--- src/rtl/bcd_multidigit_sub_seq_if.sv ---
// Request/response bundle between the operand source and the BCD subtract sequencer.
interface bcd_multidigit_sub_seq_if #(
    parameter int unsigned NDIG = 4
) ();
    localparam int unsigned W = 4 * NDIG;

    logic         start;
    logic [W-1:0] a_bcd;
    logic [W-1:0] b_bcd;
    logic         busy;
    logic         done;
    logic [W-1:0] result;
    logic         neg;
    logic         err;

    modport master (
        output start, a_bcd, b_bcd,
        input  busy, done, result, neg, err
    );

    modport slave (
        input  start, a_bcd, b_bcd,
        output busy, done, result, neg, err
    );
endinterface

--- src/rtl/bcd_multidigit_sub_seq.sv ---
// Digit-serial BCD subtract sequencer: drives a combinational digit stage LSD first
// and returns sign-magnitude |A-B|, using a second 0-raw pass for negative results.
module bcd_multidigit_sub_seq #(
    parameter int unsigned NDIG = 4
) (
    input  logic                     clk,
    input  logic                     rst_n,
    bcd_multidigit_sub_seq_if.slave  bus,
    output logic [3:0]               sub_a,
    output logic [3:0]               sub_b,
    input  logic [3:0]               sub_s,
    input  logic                     sub_borrow
);
    localparam int unsigned W  = 4 * NDIG;
    localparam int unsigned IW = (NDIG > 1) ? $clog2(NDIG) : 1;

    localparam logic [1:0] S_IDLE  = 2'd0;
    localparam logic [1:0] S_SUB_B = 2'd1;
    localparam logic [1:0] S_SUB_C = 2'd2;
    localparam logic [1:0] S_DONE  = 2'd3;

    logic [1:0]    state, state_d;
    logic [W-1:0]  op_a, op_a_d, op_b, op_b_d, raw, raw_d, result_q, result_d;
    logic [IW-1:0] idx, idx_d;
    logic [3:0]    tmp, tmp_d;
    logic          borrow, borrow_d, b1, b1_d, pass, pass_d;
    logic          neg_q, neg_d, err_q, err_d, busy_q, busy_d, done_q, done_d;

    function automatic logic has_bad_digit(input logic [W-1:0] v);
        logic bad;
        bad = 1'b0;
        for (int i = 0; i < int'(NDIG); i++) begin
            if (v[4*i +: 4] > 4'd9) bad = 1'b1;
        end
        return bad;
    endfunction

    always_ff @(posedge clk or negedge rst_n) begin
        if (!rst_n) state <= S_IDLE;
        else        state <= state_d;
    end

    // Next-state, datapath updates and digit-stage operand select
    always_comb begin
        state_d  = state;
        op_a_d   = op_a;
        op_b_d   = op_b;
        raw_d    = raw;
        idx_d    = idx;
        tmp_d    = tmp;
        borrow_d = borrow;
        b1_d     = b1;
        pass_d   = pass;
        neg_d    = neg_q;
        err_d    = err_q;
        sub_a    = 4'd0;
        sub_b    = 4'd0;

        case (state)
            S_IDLE: begin
                if (bus.start) begin
                    op_a_d   = bus.a_bcd;
                    op_b_d   = bus.b_bcd;
                    idx_d    = '0;
                    borrow_d = 1'b0;
                    pass_d   = 1'b0;
                    neg_d    = 1'b0;
                    if (has_bad_digit(bus.a_bcd) || has_bad_digit(bus.b_bcd)) begin
                        err_d   = 1'b1;
                        raw_d   = '0;
                        state_d = S_DONE;
                    end else begin
                        err_d   = 1'b0;
                        state_d = S_SUB_B;
                    end
                end
            end
            S_SUB_B: begin
                sub_a   = op_a[idx*4 +: 4];
                sub_b   = op_b[idx*4 +: 4];
                tmp_d   = sub_s;
                b1_d    = sub_borrow;
                state_d = S_SUB_C;
            end
            S_SUB_C: begin
                sub_a              = tmp;
                sub_b              = {3'b000, borrow};
                raw_d[idx*4 +: 4]  = sub_s;
                borrow_d           = b1 | sub_borrow;
                if (idx < IW'(NDIG - 1)) begin
                    idx_d   = idx + IW'(1);
                    state_d = S_SUB_B;
                end else if (!pass && borrow_d) begin
                    // Negative raw: subtract it from zero to get the magnitude
                    neg_d    = 1'b1;
                    op_a_d   = '0;
                    op_b_d   = raw_d;
                    idx_d    = '0;
                    borrow_d = 1'b0;
                    pass_d   = 1'b1;
                    state_d  = S_SUB_B;
                end else begin
                    state_d = S_DONE;
                end
            end
            default: state_d = S_IDLE;
        endcase

        busy_d   = (state_d != S_IDLE);
        done_d   = (state_d == S_DONE);
        result_d = done_d ? raw_d : result_q;
    end

    always_ff @(posedge clk or negedge rst_n) begin
        if (!rst_n) begin
            op_a     <= '0;
            op_b     <= '0;
            raw      <= '0;
            result_q <= '0;
            idx      <= '0;
            tmp      <= 4'd0;
            borrow   <= 1'b0;
            b1       <= 1'b0;
            pass     <= 1'b0;
            neg_q    <= 1'b0;
            err_q    <= 1'b0;
            busy_q   <= 1'b0;
            done_q   <= 1'b0;
        end else begin
            op_a     <= op_a_d;
            op_b     <= op_b_d;
            raw      <= raw_d;
            result_q <= result_d;
            idx      <= idx_d;
            tmp      <= tmp_d;
            borrow   <= borrow_d;
            b1       <= b1_d;
            pass     <= pass_d;
            neg_q    <= neg_d;
            err_q    <= err_d;
            busy_q   <= busy_d;
            done_q   <= done_d;
        end
    end

    assign bus.busy   = busy_q;
    assign bus.done   = done_q;
    assign bus.result = result_q;
    assign bus.neg    = neg_q;
    assign bus.err    = err_q;
endmodule

--- src/flat_wrapper.sv ---
// flat-port wrapper written by rule: the top's interface ports become plain ports
module bcd_multidigit_sub_seq_flat 
#(
    parameter int unsigned NDIG = 4
)
  (clk, rst_n, sub_a, sub_b, sub_s, sub_borrow, bus_start, bus_a_bcd, bus_b_bcd, bus_busy, bus_done, bus_result, bus_neg, bus_err);
  bcd_multidigit_sub_seq_if #(.NDIG(NDIG)) bus_i ();
  input  logic clk;
  input  logic rst_n;
  output logic [3:0] sub_a;
  output logic [3:0] sub_b;
  input  logic [3:0] sub_s;
  input  logic sub_borrow;
  input wire logic [$bits(bus_i.start)-1:0] bus_start;
  input wire logic [$bits(bus_i.a_bcd)-1:0] bus_a_bcd;
  input wire logic [$bits(bus_i.b_bcd)-1:0] bus_b_bcd;
  output wire logic [$bits(bus_i.busy)-1:0] bus_busy;
  output wire logic [$bits(bus_i.done)-1:0] bus_done;
  output wire logic [$bits(bus_i.result)-1:0] bus_result;
  output wire logic [$bits(bus_i.neg)-1:0] bus_neg;
  output wire logic [$bits(bus_i.err)-1:0] bus_err;
  assign bus_i.start = bus_start;
  assign bus_i.a_bcd = bus_a_bcd;
  assign bus_i.b_bcd = bus_b_bcd;
  assign bus_busy = bus_i.busy;
  assign bus_done = bus_i.done;
  assign bus_result = bus_i.result;
  assign bus_neg = bus_i.neg;
  assign bus_err = bus_i.err;
  bcd_multidigit_sub_seq #(.NDIG(NDIG)) u_core (.clk(clk), .rst_n(rst_n), .bus(bus_i), .sub_a(sub_a), .sub_b(sub_b), .sub_s(sub_s), .sub_borrow(sub_borrow));
endmodule
--- config.mk ---
export PLATFORM = ihp-sg13g2
export DESIGN_NAME = bcd_multidigit_sub_seq_flat
export DESIGN_NICKNAME = d
export VERILOG_FILES = /design/src/rtl/bcd_multidigit_sub_seq_if.sv /design/src/rtl/bcd_multidigit_sub_seq.sv /design/src/flat_wrapper.sv
export SDC_FILE = /design/constraint.sdc
export NUM_CORES = 1
export LEC_CHECK = 0
export CORE_ASPECT_RATIO = 1.2
export CORE_MARGIN = 20
export CORE_UTILIZATION = 40
export CTS_BUF_LIST = sg13g2_buf_4
export CTS_CLUSTER_SIZE = 4
export DETAILED_ROUTE_END_ITERATION = 8
export DONT_BUFFER_PORTS = 1
export PLACE_DENSITY_LB_ADDON = 0.25
export SETUP_SLACK_MARGIN = 0.4
export SLEW_MARGIN = 20
export SYNTH_ARGS = -nofsm -noshare
export SYNTH_HDL_FRONTEND = slang
export SYNTH_SLANG_ARGS = --single-unit
--- constraint.sdc ---
create_clock -name clk -period 1.3 [get_ports clk]
set_clock_uncertainty 0.1 [all_clocks]
set_input_delay 0.325 -clock clk [delete_from_list [all_inputs] [get_ports clk]]
set_output_delay 0.325 -clock clk [all_outputs]
set_load 0.005 [all_outputs]
==> metrics.md, run 1 <==
| Metric | Value |
|---|---|
| Net count after synthesis | 449 |
| Final setup TNS | -977 ps |
| Synth-to-layout area growth | 30.2% |
| Sequential fraction of the synthesis area | 52.5% |
| CP Capture Type | output port |
| Least-Margin Pin Slew | 245 ps |
| Reg clk slew, reported paths | 50 ps |
| Final net count | 550 |
| Well Taps | 0 |
| PwrDens | 1100 mW/mm^2 |
| Total GRT Usage | 7.15% |
| Max-cap violations | 0 |
| Die W | 163 um |
| Clock buffer depth | 2 |
| HPWL after DPL | 11,700 um |
| FF-to-FF Start | u_core.state[0] |
| TritonCTS clock tree | done |
| Metal4 wire length | 732 um |
| Number of cells after detailed placement | 443 |
| Num ports | 68 |
| Logic pwr share | 41.7% |
| Port Buffers | 0 |
| WL/cell | 32.1 um |
| Metal3 wire len | 7440 um |
| Initial antenna violation count | 0 |
| FF+latch count, synth | 78 |
| DRC viols | 0 |
| Die area | 0.0306 mm^2 |
| Metal2 Routed Length | 8610 um |
| Largest net degree at the start of global routing | 79 |
| Post-route ant nets | 0 |
| CP Class | flop to output port |
| Cell Count, Final, Fillers Out | 523 |
| Worst Setup Start Kind | flop |
| Most frequent cells in the layout | 64 x o21ai_1, 55 x dfrbpq_1, 46 x buf_1 |
| Most common cell after layout, fill and taps aside | o21ai_1 |
| R2r setup slk | -50 ps |
| YS warnings | 1 |
| Worst endpoint required time | 880 ps |
| Synthesized area | 0.00728 mm^2 |
| Sw frac | 26.5% |
| Die Span Y | 188 um |
| Psw | 0.00276 W |
| Vias | 3,453 |
| Synth Area per Inst | 17.8 um^2 |
| WL final | 16,800 um |
| Pre-Repair DR Iteration Count | 4 |
| Core area | 0.0177 mm^2 |
| Status | complete, but fails checks |
| First DRT Iteration DRCs | 198 |
| Crit Path Max Fanout | 5 |
| Worst Hold Class | input pin to asynchronous set/reset pin |
| Share of cells above drive strength 1 | 32.3% |
| Clock share of power | 10.6% |
| Starting Density | 41.2% |
| Max H-tree Level | 4 |
| Num CTS Buffers | 17 |
| Synth Instances | 409 |
| RR Endpoint | u_core.state[1] |
| Grt ovf | 0 |
| DR vias/cell | 6.60 |
| Clock latency at the later pin of the worst-skew pair | 290 ps |
| Final setup fails | 38 |
| Final hold violation count | 0 |
| Slew Viols, Final | 0 |
| PnR worst setup slack | -100 ps |
| # clock sinks | 78 |
| Max-fanout violation count | 1 |
| Post-route clock period utilization | 108% |
| Static Leakage | 593 nW |
| Root Buffer Master | buf_4 |
| RSZ-0062 raised after global routing | yes |
| Diodes inserted | 0 |
| Slew margin rel. | 90.2% |
| Seq pwr share | 47.7% |
| VDD IR max | 16.5 mV |
| Arr. time, crit path | 980 ps |
| Gp weighted congestion | 0.513 |
| Vias in the first global route | 3,428 |
| Global-route wire length before repair | 24,100 um |
| Final worst path period need | 1400 ps |
| Violated checks | max-fanout violations, negative setup slack |
| Power Internal | 0.00764 W |
| Netlist cell types | 27 |
| Reg2reg path depth | 14 |
| Number of cell rows | 38 |
| Max frequency | 714 MHz |
-- flip-flops by register name, summed over array words and instances, names as in the netlist --
name / count
u_core.borrow: 1
u_core.op_a: 16
u_core.bus.err: 1
u_core.bus.done: 1
u_core.pass: 1
u_core.op_b: 16
u_core.bus.result: 16
u_core.idx: 2
u_core.tmp: 4
u_core.bus.busy: 1
u_core.b1: 1
u_core.state: 2
u_core.raw: 16
-- stage by stage --
stage | area, um^2 | worst slack, ps | hold slack (ps) | total power (W) | utilization [%]
2_1_floorplan | 7760 | -50.8 | 162 | 0.00731 | -
3_3_place_gp | 7740 | -346 | 176 | 0.00776 | 43.9
3_5_place_dp | 7740 | -369 | 179 | 0.00781 | 43.9
4_1_cts | 8700 | -129 | 19.0 | 0.00957 | 49.3
5_1_grt | 9480 | -170 | 6.11 | 0.0109 | 53.7
6_report | 9480 | -100 | 37.8 | 0.0104 | 53.7
-- layout make-up --
cell class,instances,area (um^2)
sequential,78,3860
clock inverter,15,81.6
multi-input combinational,289,3250
fill,928,8170
inverter,8,50.8
timing repair buffer,116,1980
clock buffer,17,247
-- power groups by stage --
stage / logic, W / clock network (W) / registers [W]
2_1_floorplan: 0.00251 / 0 / 0.00480
3_3_place_gp: 0.00280 / 0 / 0.00497
3_5_place_dp: 0.00284 / 0 / 0.00498
4_1_cts: 0.00347 / 0.00113 / 0.00496
5_1_grt: 0.00463 / 0.00123 / 0.00503
6_report: 0.00434 / 0.00110 / 0.00496
-- critical path, cell delays in order, from the launching register on --
cell and delay (ps):
dfrbpq_2 210, buf_8 90, mux4_1 240, a22oi_1 80
inv_1 60
-- how the worst max path moves through the flow --
stage	start	to	slack, ps
after floorplan	bus_a_bcd[6]	u_core.bus.result[8]	-50
after global placement	bus_b_bcd[2]	u_core.bus.result[5]	-350
after detailed placement	bus_b_bcd[2]	u_core.bus.result[6]	-370
after CTS	u_core.idx[1]	sub_a[2]	-130
after global routing	u_core.idx[1]	sub_a[0]	-170
final	u_core.idx[1]	sub_a[0]	-100
-- metal layers --
layer   part of all wire, %  GRT usage [%]  vias to the layer above
Metal1                    -              -                     1723
Metal2                   51           17.6                     1632
Metal3                   44           11.5                       96
Metal4                  4.4          0.131                        2
Metal5                0.018              0                        -
-- kinds of logic (layout without fill, tap and decap cells) --
kind of cell    count (synthesis)  after routing  share of synthesized area [%]
compound gates                 99             99                           12.6
buf+inv                        42            156                           5.63
flops                          78             78                           52.5
mux                            38             38                           11.7
simple gates                  152            152                           17.6
-- cells in the mapped netlist --
| master | count | area share (%) |
|---|---|---|
| buf_8 | 4 | 1.3 |
| nor3_1 | 3 | 0.37 |
| nor4_1 | 1 | 0.15 |
| mux4_1 | 8 | 4.2 |
| a21o_1 | 3 | 0.52 |
| dfrbpq_1 | 78 | 53 |
| nand4_1 | 16 | 2.4 |
| nand3_1 | 20 | 2.5 |
| nor2_1 | 9 | 0.90 |
| and2_1 | 16 | 2.0 |
| a22oi_1 | 5 | 0.75 |
| buf_16 | 1 | 0.62 |
| buf_1 | 23 | 2.3 |
| nor2_2 | 1 | 0.15 |
| nand2_2 | 2 | 0.30 |
| nand2b_1 | 2 | 0.25 |
| buf_4 | 1 | 0.20 |
| and4_1 | 2 | 0.40 |
| inv_1 | 8 | 0.60 |
| nor2b_1 | 2 | 0.25 |
| or2_1 | 2 | 0.25 |
| mux2_1 | 30 | 7.5 |
| a21oi_1 | 27 | 3.4 |
| nand2_1 | 75 | 7.5 |
| o21ai_1 | 64 | 8.0 |
| nand2b_2 | 1 | 0.20 |
| buf_2 | 5 | 0.62 |
-- timing repair --
action,4_1_cts,5_1_grt
setup buffers,29,19
pin swaps,32,53
resized for setup,77,65
hold buffers,0,0
setup endpoints to repair,102,103
(Power assumes the default switching activity.)
==> inputs of run 2 (changes only) <==
- ABC_AREA: unset -> 1
==> metrics.md, run 2 <==
| Metric | Value |
|---|---|
| Num CTS Buffers | 17 (unchanged) |
| Largest cells by area after synthesis | dfrbpq_1 57%, nand2_1 11%, o21ai_1 6.3%, a21oi_1 5.3%, a21o_1 4.5% (was dfrbpq_1 53%, o21ai_1 8.0%, nand2_1 7.5%, mux2_1 7.5%, mux4_1 4.2%) |
| FF+latch count, synth | 78 (unchanged) |
| Most frequent cells in the layout | 61 x nand2_1, 56 x dfrbpq_1, 47 x o21ai_1 (was 64 x o21ai_1, 55 x dfrbpq_1, 46 x buf_1) |
| Num ports | 68 (unchanged) |
| Total GRT Usage | 7.06% (was 7.15%) |
| Final setup fails | 14 (was 38) |
| Synthesized area | 0.00672 mm^2 (was 0.00728 mm^2) |
| Compound-Gate Fraction of Synth Area | 19.0% (was 12.6%) |
| Simple logic cell fraction of the synthesized area | 17.7% (was 17.6%) |
| Ys flop type | dfrbpq_1 (unchanged) |
| Global-route wire length before repair | 22,500 um (was 24,100 um) |
| Arr. time, crit path | 1030 ps (was 980 ps) |
| Post-route clock period utilization | 112% (was 108%) |
| Synth Area per Inst | 16.4 um^2 (was 17.8 um^2) |
| Slew margin rel. | 90.4% (was 90.2%) |
| Vias in the first global route | 3,295 (was 3,428) |
| XOR/XNOR Fraction of Synth Area | 0% (unchanged) |
| Worst Setup Start Kind | flop (unchanged) |
| PwrDens | 1070 mW/mm^2 (was 1100 mW/mm^2) |
| Root Buffer Master | buf_4 (unchanged) |
| Final worst path period need | 1450 ps (was 1400 ps) |
| Final hold violation count | 0 (unchanged) |
| Most common cell after layout, fill and taps aside | nand2_1 (was o21ai_1) |
| Grt ovf | 0 (unchanged) |
| Sequential fraction of the synthesis area | 56.9% (was 52.5%) |
| R2r setup slk | -20 ps (was -50 ps) |
| Finished Cell Area | 0.00887 mm^2 (was 0.00948 mm^2) |
| Violated checks | max-fanout violations, negative setup slack (unchanged) |
| Least-Margin Pin Slew | 242 ps (was 245 ps) |
| Vias | 3,196 (was 3,453) |
| Die Span Y | 182 um (was 188 um) |
| Max frequency | 689 MHz (was 714 MHz) |
| Reg2reg path depth | 13 (was 14) |
| Largest net degree at the start of global routing | 79 (unchanged) |
| Core area | 0.0161 mm^2 (was 0.0177 mm^2) |
| Yosys top cell area share | 56.9% (was 52.5%) |
| Mux share of post-synthesis cell area | 0% (was 11.7%) |
| Largest family of logic cells by synthesized area | compound AO/OA/AOI/OAI gates (was simple AND/OR/NAND/NOR gates) |
| RR Endpoint | u_core.bus.result[3] (was u_core.state[1]) |
| Top-count cell post-synth | nand2_1 (was dfrbpq_1) |
| VDD IR max | 15.2 mV (was 16.5 mV) |
| Gp weighted congestion | 0.519 (was 0.513) |
| Final net count | 545 (was 550) |
| Net count after synthesis | 449 (unchanged) |
| Port Buffers | 0 (unchanged) |
| Diodes inserted | 0 (unchanged) |
| Share of cells above drive strength 1 | 37.7% (was 32.3%) |
| Starting Density | 41.8% (was 41.2%) |
| WL/cell | 28.7 um (was 32.1 um) |
| Reg clk slew, reported paths | 50 ps (about the same) |
| Synth-to-layout area growth | 32.0% (was 30.2%) |
| CP Class | flop to output port (unchanged) |
| Synth Instances | 409 (unchanged) |
| Area leader, netlist | dfrbpq_1 (unchanged) |
| CP Capture Type | output port (unchanged) |
| Reg area | 0.00386 mm^2 (about the same) |
| Overall power | 0.00951 W (was 0.0104 W) |
| Clock buffer depth | 2 (unchanged) |
| Fillers | 872 (was 928) |
| # clock sinks | 78 (unchanged) |
| Worst endpoint required time | 880 ps (about the same) |
| Max-cap violations | 0 (unchanged) |
| Die W | 158 um (was 163 um) |
| First DRT Iteration DRCs | 139 (was 198) |
| HPWL after DPL | 10,600 um (was 11,700 um) |
| Number of cell rows | 36 (was 38) |
| YS warnings | 1 (unchanged) |
| Hold_ws | 33.7 ps (was 37.8 ps) |
| PnR worst setup slack | -152 ps (was -100 ps) |
| Die area | 0.0288 mm^2 (was 0.0306 mm^2) |
| Pre-Repair DR Iteration Count | 4 (unchanged) |
| Placed Instance Area | 0.00709 mm^2 (was 0.00774 mm^2) |
| Multi-input logic area | 0.00283 mm^2 (was 0.00325 mm^2) |
| Crit Path Max Fanout | 6 (was 5) |
| Max-fanout violation count | 1 (unchanged) |
| Max H-tree Level | 4 (unchanged) |
| Initial antenna violation count | 0 (unchanged) |
| DRC viols | 0 (unchanged) |
| WL final | 14,800 um (was 16,800 um) |
| Finished Core Util | 55.2% (was 53.7%) |
| Slew Viols, Final | 0 (unchanged) |
| DR vias/cell | 6.18 (was 6.60) |
| Post-route ant nets | 0 (unchanged) |
| RSZ-0062 raised after global routing | yes (unchanged) |
| FF-to-FF Start | u_core.state[1] (was u_core.state[0]) |
| TritonCTS clock tree | done (unchanged) |
| Worst Hold Class | input pin to asynchronous set/reset pin (unchanged) |
| Status | complete, but fails checks (unchanged) |
| Static Leakage | 519 nW (was 593 nW) |
| Well Taps | 0 (unchanged) |
| Most common library cells after synthesis | 101 x nand2_1, 78 x dfrbpq_1, 47 x o21ai_1 (was 78 x dfrbpq_1, 75 x nand2_1, 64 x o21ai_1) |
| Clock latency at the later pin of the worst-skew pair | 290 ps (about the same) |
| Netlist cell types | 21 (was 27) |
[run 2: cells by family (layout without fill, tap and decap cells)]
family	after synthesis	in the layout
AO/OA/AOI/OAI	127	127
AND/OR/NAND/NOR	151	151
buffers and inverters	53	161
flip-flops	78	78
[run 2: worst max path at each step]
stage,slack (ps),cells past startpoint,to,from
floorplan,110,10,u_core.bus.result[10],bus_b_bcd[5]
global placement,-50,10,u_core.bus.result[11],bus_b_bcd[9]
detailed placement,-60,10,u_core.bus.result[11],bus_b_bcd[5]
CTS,-170,5,sub_b[0],u_core.idx[1]
global route,-260,5,sub_b[0],u_core.idx[1]
finish,-150,5,sub_b[0],u_core.idx[1]
[run 2: timing repair]
action / in CTS / in global routing
hold endpoints to repair: 0 / 1
pin swaps: 28 / 22
resized for setup: 125 / 53
hold buffers: 0 / 1
setup endpoints to repair: 102 / 101
setup buffers: 26 / 12
[run 2: metal layers]
| layer | share of wire (%) | track usage, % | vias to the layer above | wire [um] |
|---|---|---|---|---|
| Metal1 | - | - | 1653 | - |
| Metal2 | 54 | 17.1 | 1476 | 7970 |
| Metal3 | 44 | 11.4 | 67 | 6560 |
| Metal4 | 2.0 | 0.246 | 0 | 301 |
| Metal5 | 0 | 0 | - | 0 |
[run 2: through the flow]
step                worst slack [ps]  TNS [ps]  instances
floorplan                        107         0        409
global placement               -50.8      -417        447
CTS                             -171     -1310        504
detailed placement             -63.8      -486        447
finish                          -152     -1170        517
global route                    -257     -3970        517
[run 2: cell type report]
| cell class | instances | area share, % |
|---|---|---|
| Clock buffer | 17 | 2.78 |
| Multi-Input combinational cell | 278 | 31.9 |
| Clock inverter | 14 | 0.859 |
| Inverter | 31 | 2.66 |
| Timing Repair Buffer | 99 | 18.3 |
| Sequential cell | 78 | 43.5 |
[run 2: power by group]
part / switching [W] / internal [W] / total, W
Combinational: 0.00160 / 0.00183 / 0.00343
Clock: 0.000578 / 0.000509 / 0.00109
Sequential: 0.000376 / 0.00462 / 0.00499
[run 2: worst max-delay path, cell delays in order (launching register included)]
cell and delay [ps]:
dfrbpq_2 210, nor2b_2 160, buf_8 110, a22oi_1 60, a21o_1 130, o21ai_1 70
==> inputs of run 3 (changes only) <==
- CORE_MARGIN: 20 -> unset
- REMOVE_ABC_BUFFERS: unset -> 1
==> metrics.md, run 3 (same netlist as run 2, synthesis figures left out) <==
| Metric | Value |
|---|---|
| Most frequent cells in the layout | 68 x nand2_1, 57 x dfrbpq_1, 47 x o21ai_1 (was 61 x nand2_1, 56 x dfrbpq_1, 47 x o21ai_1) |
| Vias in the first global route | 3,287 (was 3,295) |
| Global-route wire length before repair | 22,900 um (was 22,500 um) |
| VDD IR max | 10.8 mV (was 15.2 mV) |
| Arr. time, crit path | 1050 ps (was 1030 ps) |
| CP Capture Type | output port (unchanged) |
| Total GRT Usage | 7.64% (was 7.06%) |
| Clock latency at the later pin of the worst-skew pair | 300 ps (was 290 ps) |
| Least-Margin Pin Slew | 220 ps (was 242 ps) |
| Max-cap violations | 0 (unchanged) |
| Worst endpoint required time | 880 ps (about the same) |
| Slew margin rel. | 91.2% (was 90.4%) |
| Worst Setup Start Kind | flop (unchanged) |
| Die W | 153 um (was 158 um) |
| Metal4 wire length | 429 um (was 301 um) |
| Finished Cell Area | 0.00912 mm^2 (was 0.00887 mm^2) |
| Core area | 0.0164 mm^2 (was 0.0161 mm^2) |
| Well Taps | 0 (unchanged) |
| Cell Count, Final, Fillers Out | 500 (was 517) |
| Post-Place Setup Slack | -119 ps (was -63.8 ps) |
| Max frequency | 676 MHz (was 689 MHz) |
| WL final | 15,100 um (was 14,800 um) |
| Num CTS Buffers | 17 (unchanged) |
| Final worst path period need | 1480 ps (was 1450 ps) |
| Crit Path Max Fanout | 6 (unchanged) |
| Clock buffer depth | 2 (unchanged) |
| Overall power | 0.00988 W (was 0.00951 W) |
| Gp weighted congestion | 0.508 (was 0.519) |
| Pre-Repair DR Iteration Count | 4 (unchanged) |
| Die area | 0.0271 mm^2 (was 0.0288 mm^2) |
| Post-route clock period utilization | 114% (was 112%) |
| Diodes inserted | 0 (unchanged) |
| CP startpoint | u_core.idx[0] (was u_core.idx[1]) |
| Number of cells after detailed placement | 450 (was 447) |
| Max-fanout violation count | 1 (unchanged) |
| Max H-tree Level | 4 (unchanged) |
| Most common cell after layout, fill and taps aside | nand2_1 (unchanged) |
| Starting Density | 40.8% (was 41.8%) |
| Final hold violation count | 0 (unchanged) |
| Worst Hold Class | input pin to asynchronous set/reset pin (unchanged) |
| Share of cells above drive strength 1 | 37.8% (was 37.7%) |
| Synth-to-layout area growth | 35.8% (was 32.0%) |
| Num ports | 68 (unchanged) |
| PwrDens | 1080 mW/mm^2 (was 1070 mW/mm^2) |
| # clock sinks | 78 (unchanged) |
| Slew Viols, Final | 0 (unchanged) |
| Post-route ant nets | 0 (unchanged) |
| First DRT Iteration DRCs | 195 (was 139) |
| Largest net degree at the start of global routing | 79 (unchanged) |
| WL/cell | 30.3 um (was 28.7 um) |
| DR vias/cell | 6.44 (was 6.18) |
| Initial antenna violation count | 0 (unchanged) |
| Fillers | 856 (was 872) |
| DRC viols | 0 (unchanged) |
| Status | complete, but fails checks (unchanged) |
| FF-to-FF Start | u_core.state[1] (unchanged) |
| Die Span Y | 177 um (was 182 um) |
| Grt ovf | 0 (unchanged) |
| RSZ-0062 raised after global routing | yes (unchanged) |
| Placed Instance Area | 0.00713 mm^2 (was 0.00709 mm^2) |
| Root Buffer Master | buf_4 (unchanged) |
| Metal3 wire len | 6110 um (was 6560 um) |
| Final setup fails | 58 (was 14) |
| Violated checks | max-fanout violations, negative setup slack (unchanged) |
| Port Buffers | 0 (unchanged) |
| TritonCTS clock tree | done (unchanged) |
| Metal2 Routed Length | 8610 um (was 7970 um) |
| Final net count | 540 (was 545) |
| CP Class | flop to output port (unchanged) |
| HPWL after DPL | 10,200 um (was 10,600 um) |
| Reg clk slew, reported paths | 40 ps (was 50 ps) |
| Static Leakage | 544 nW (was 519 nW) |
| Vias | 3,218 (was 3,196) |
| Final setup TNS | -2990 ps (was -1170 ps) |
| PnR worst setup slack | -179 ps (was -152 ps) |
| Number of cell rows | 37 (was 36) |
## run 3: layer usage
metal	vias up	GRT usage, %	part of all wire [%]
Metal5	-	0	0
Metal4	0	0	2.8
Metal3	73	11.1	40
Metal2	1518	20.7	57
Metal1	1627	-	-
## run 3: through the flow
step / hold WS (ps) / util [%]
floorplan: 166 / -
global placement: 178 / 43.3
detailed placement: 183 / 43.3
CTS: 21.9 / 53.3
global route: 0.907 / 55.5
finish: 40.8 / 55.5
## run 3: layout make-up
type	count	area [um^2]	share of cell area (%)
sequential	78	3860	42.3
multi-input combinational	278	2800	30.7
timing repair buffer	94	1970	21.6
clock buffer	17	247	2.70
inverter	31	230	2.53
clock inverter	2	10.9	0.119
## run 3: final timing paths
kind	cells past startpoint	end	slack (ps)
max	5	sub_b[0]	-180
min	0	u_core.op_b[10]	40
max reg2reg	12	u_core.op_b[9]	-60
min reg2reg	2	u_core.tmp[0]	200
max in group asynchronous	0	u_core.op_b[8]	1010
min in group clk	2	u_core.op_a[5]	40
## run 3: what timing repair did
item	4_1_cts	5_1_grt
resized for setup	166	42
cloned	0	0
setup buffers	22	8
setup endpoints to repair	103	105
hold buffers	0	1
pin swaps	34	24
endpoints found under the hold margin	0	1
## run 3: power by group
| part | switching, W | internal [W] |
|---|---|---|
| clock | 0.000547 | 0.000481 |
| combinational | 0.00170 | 0.00216 |
| sequential | 0.000374 | 0.00462 |
| total | 0.00262 | 0.00725 |
## run 3: critical path: stages, from the launching register on
cell and delay (ps):
dfrbpq_2 220, nor2b_2 160, buf_8 110, a22oi_1 80, a21o_1 130, o21ai_1 60
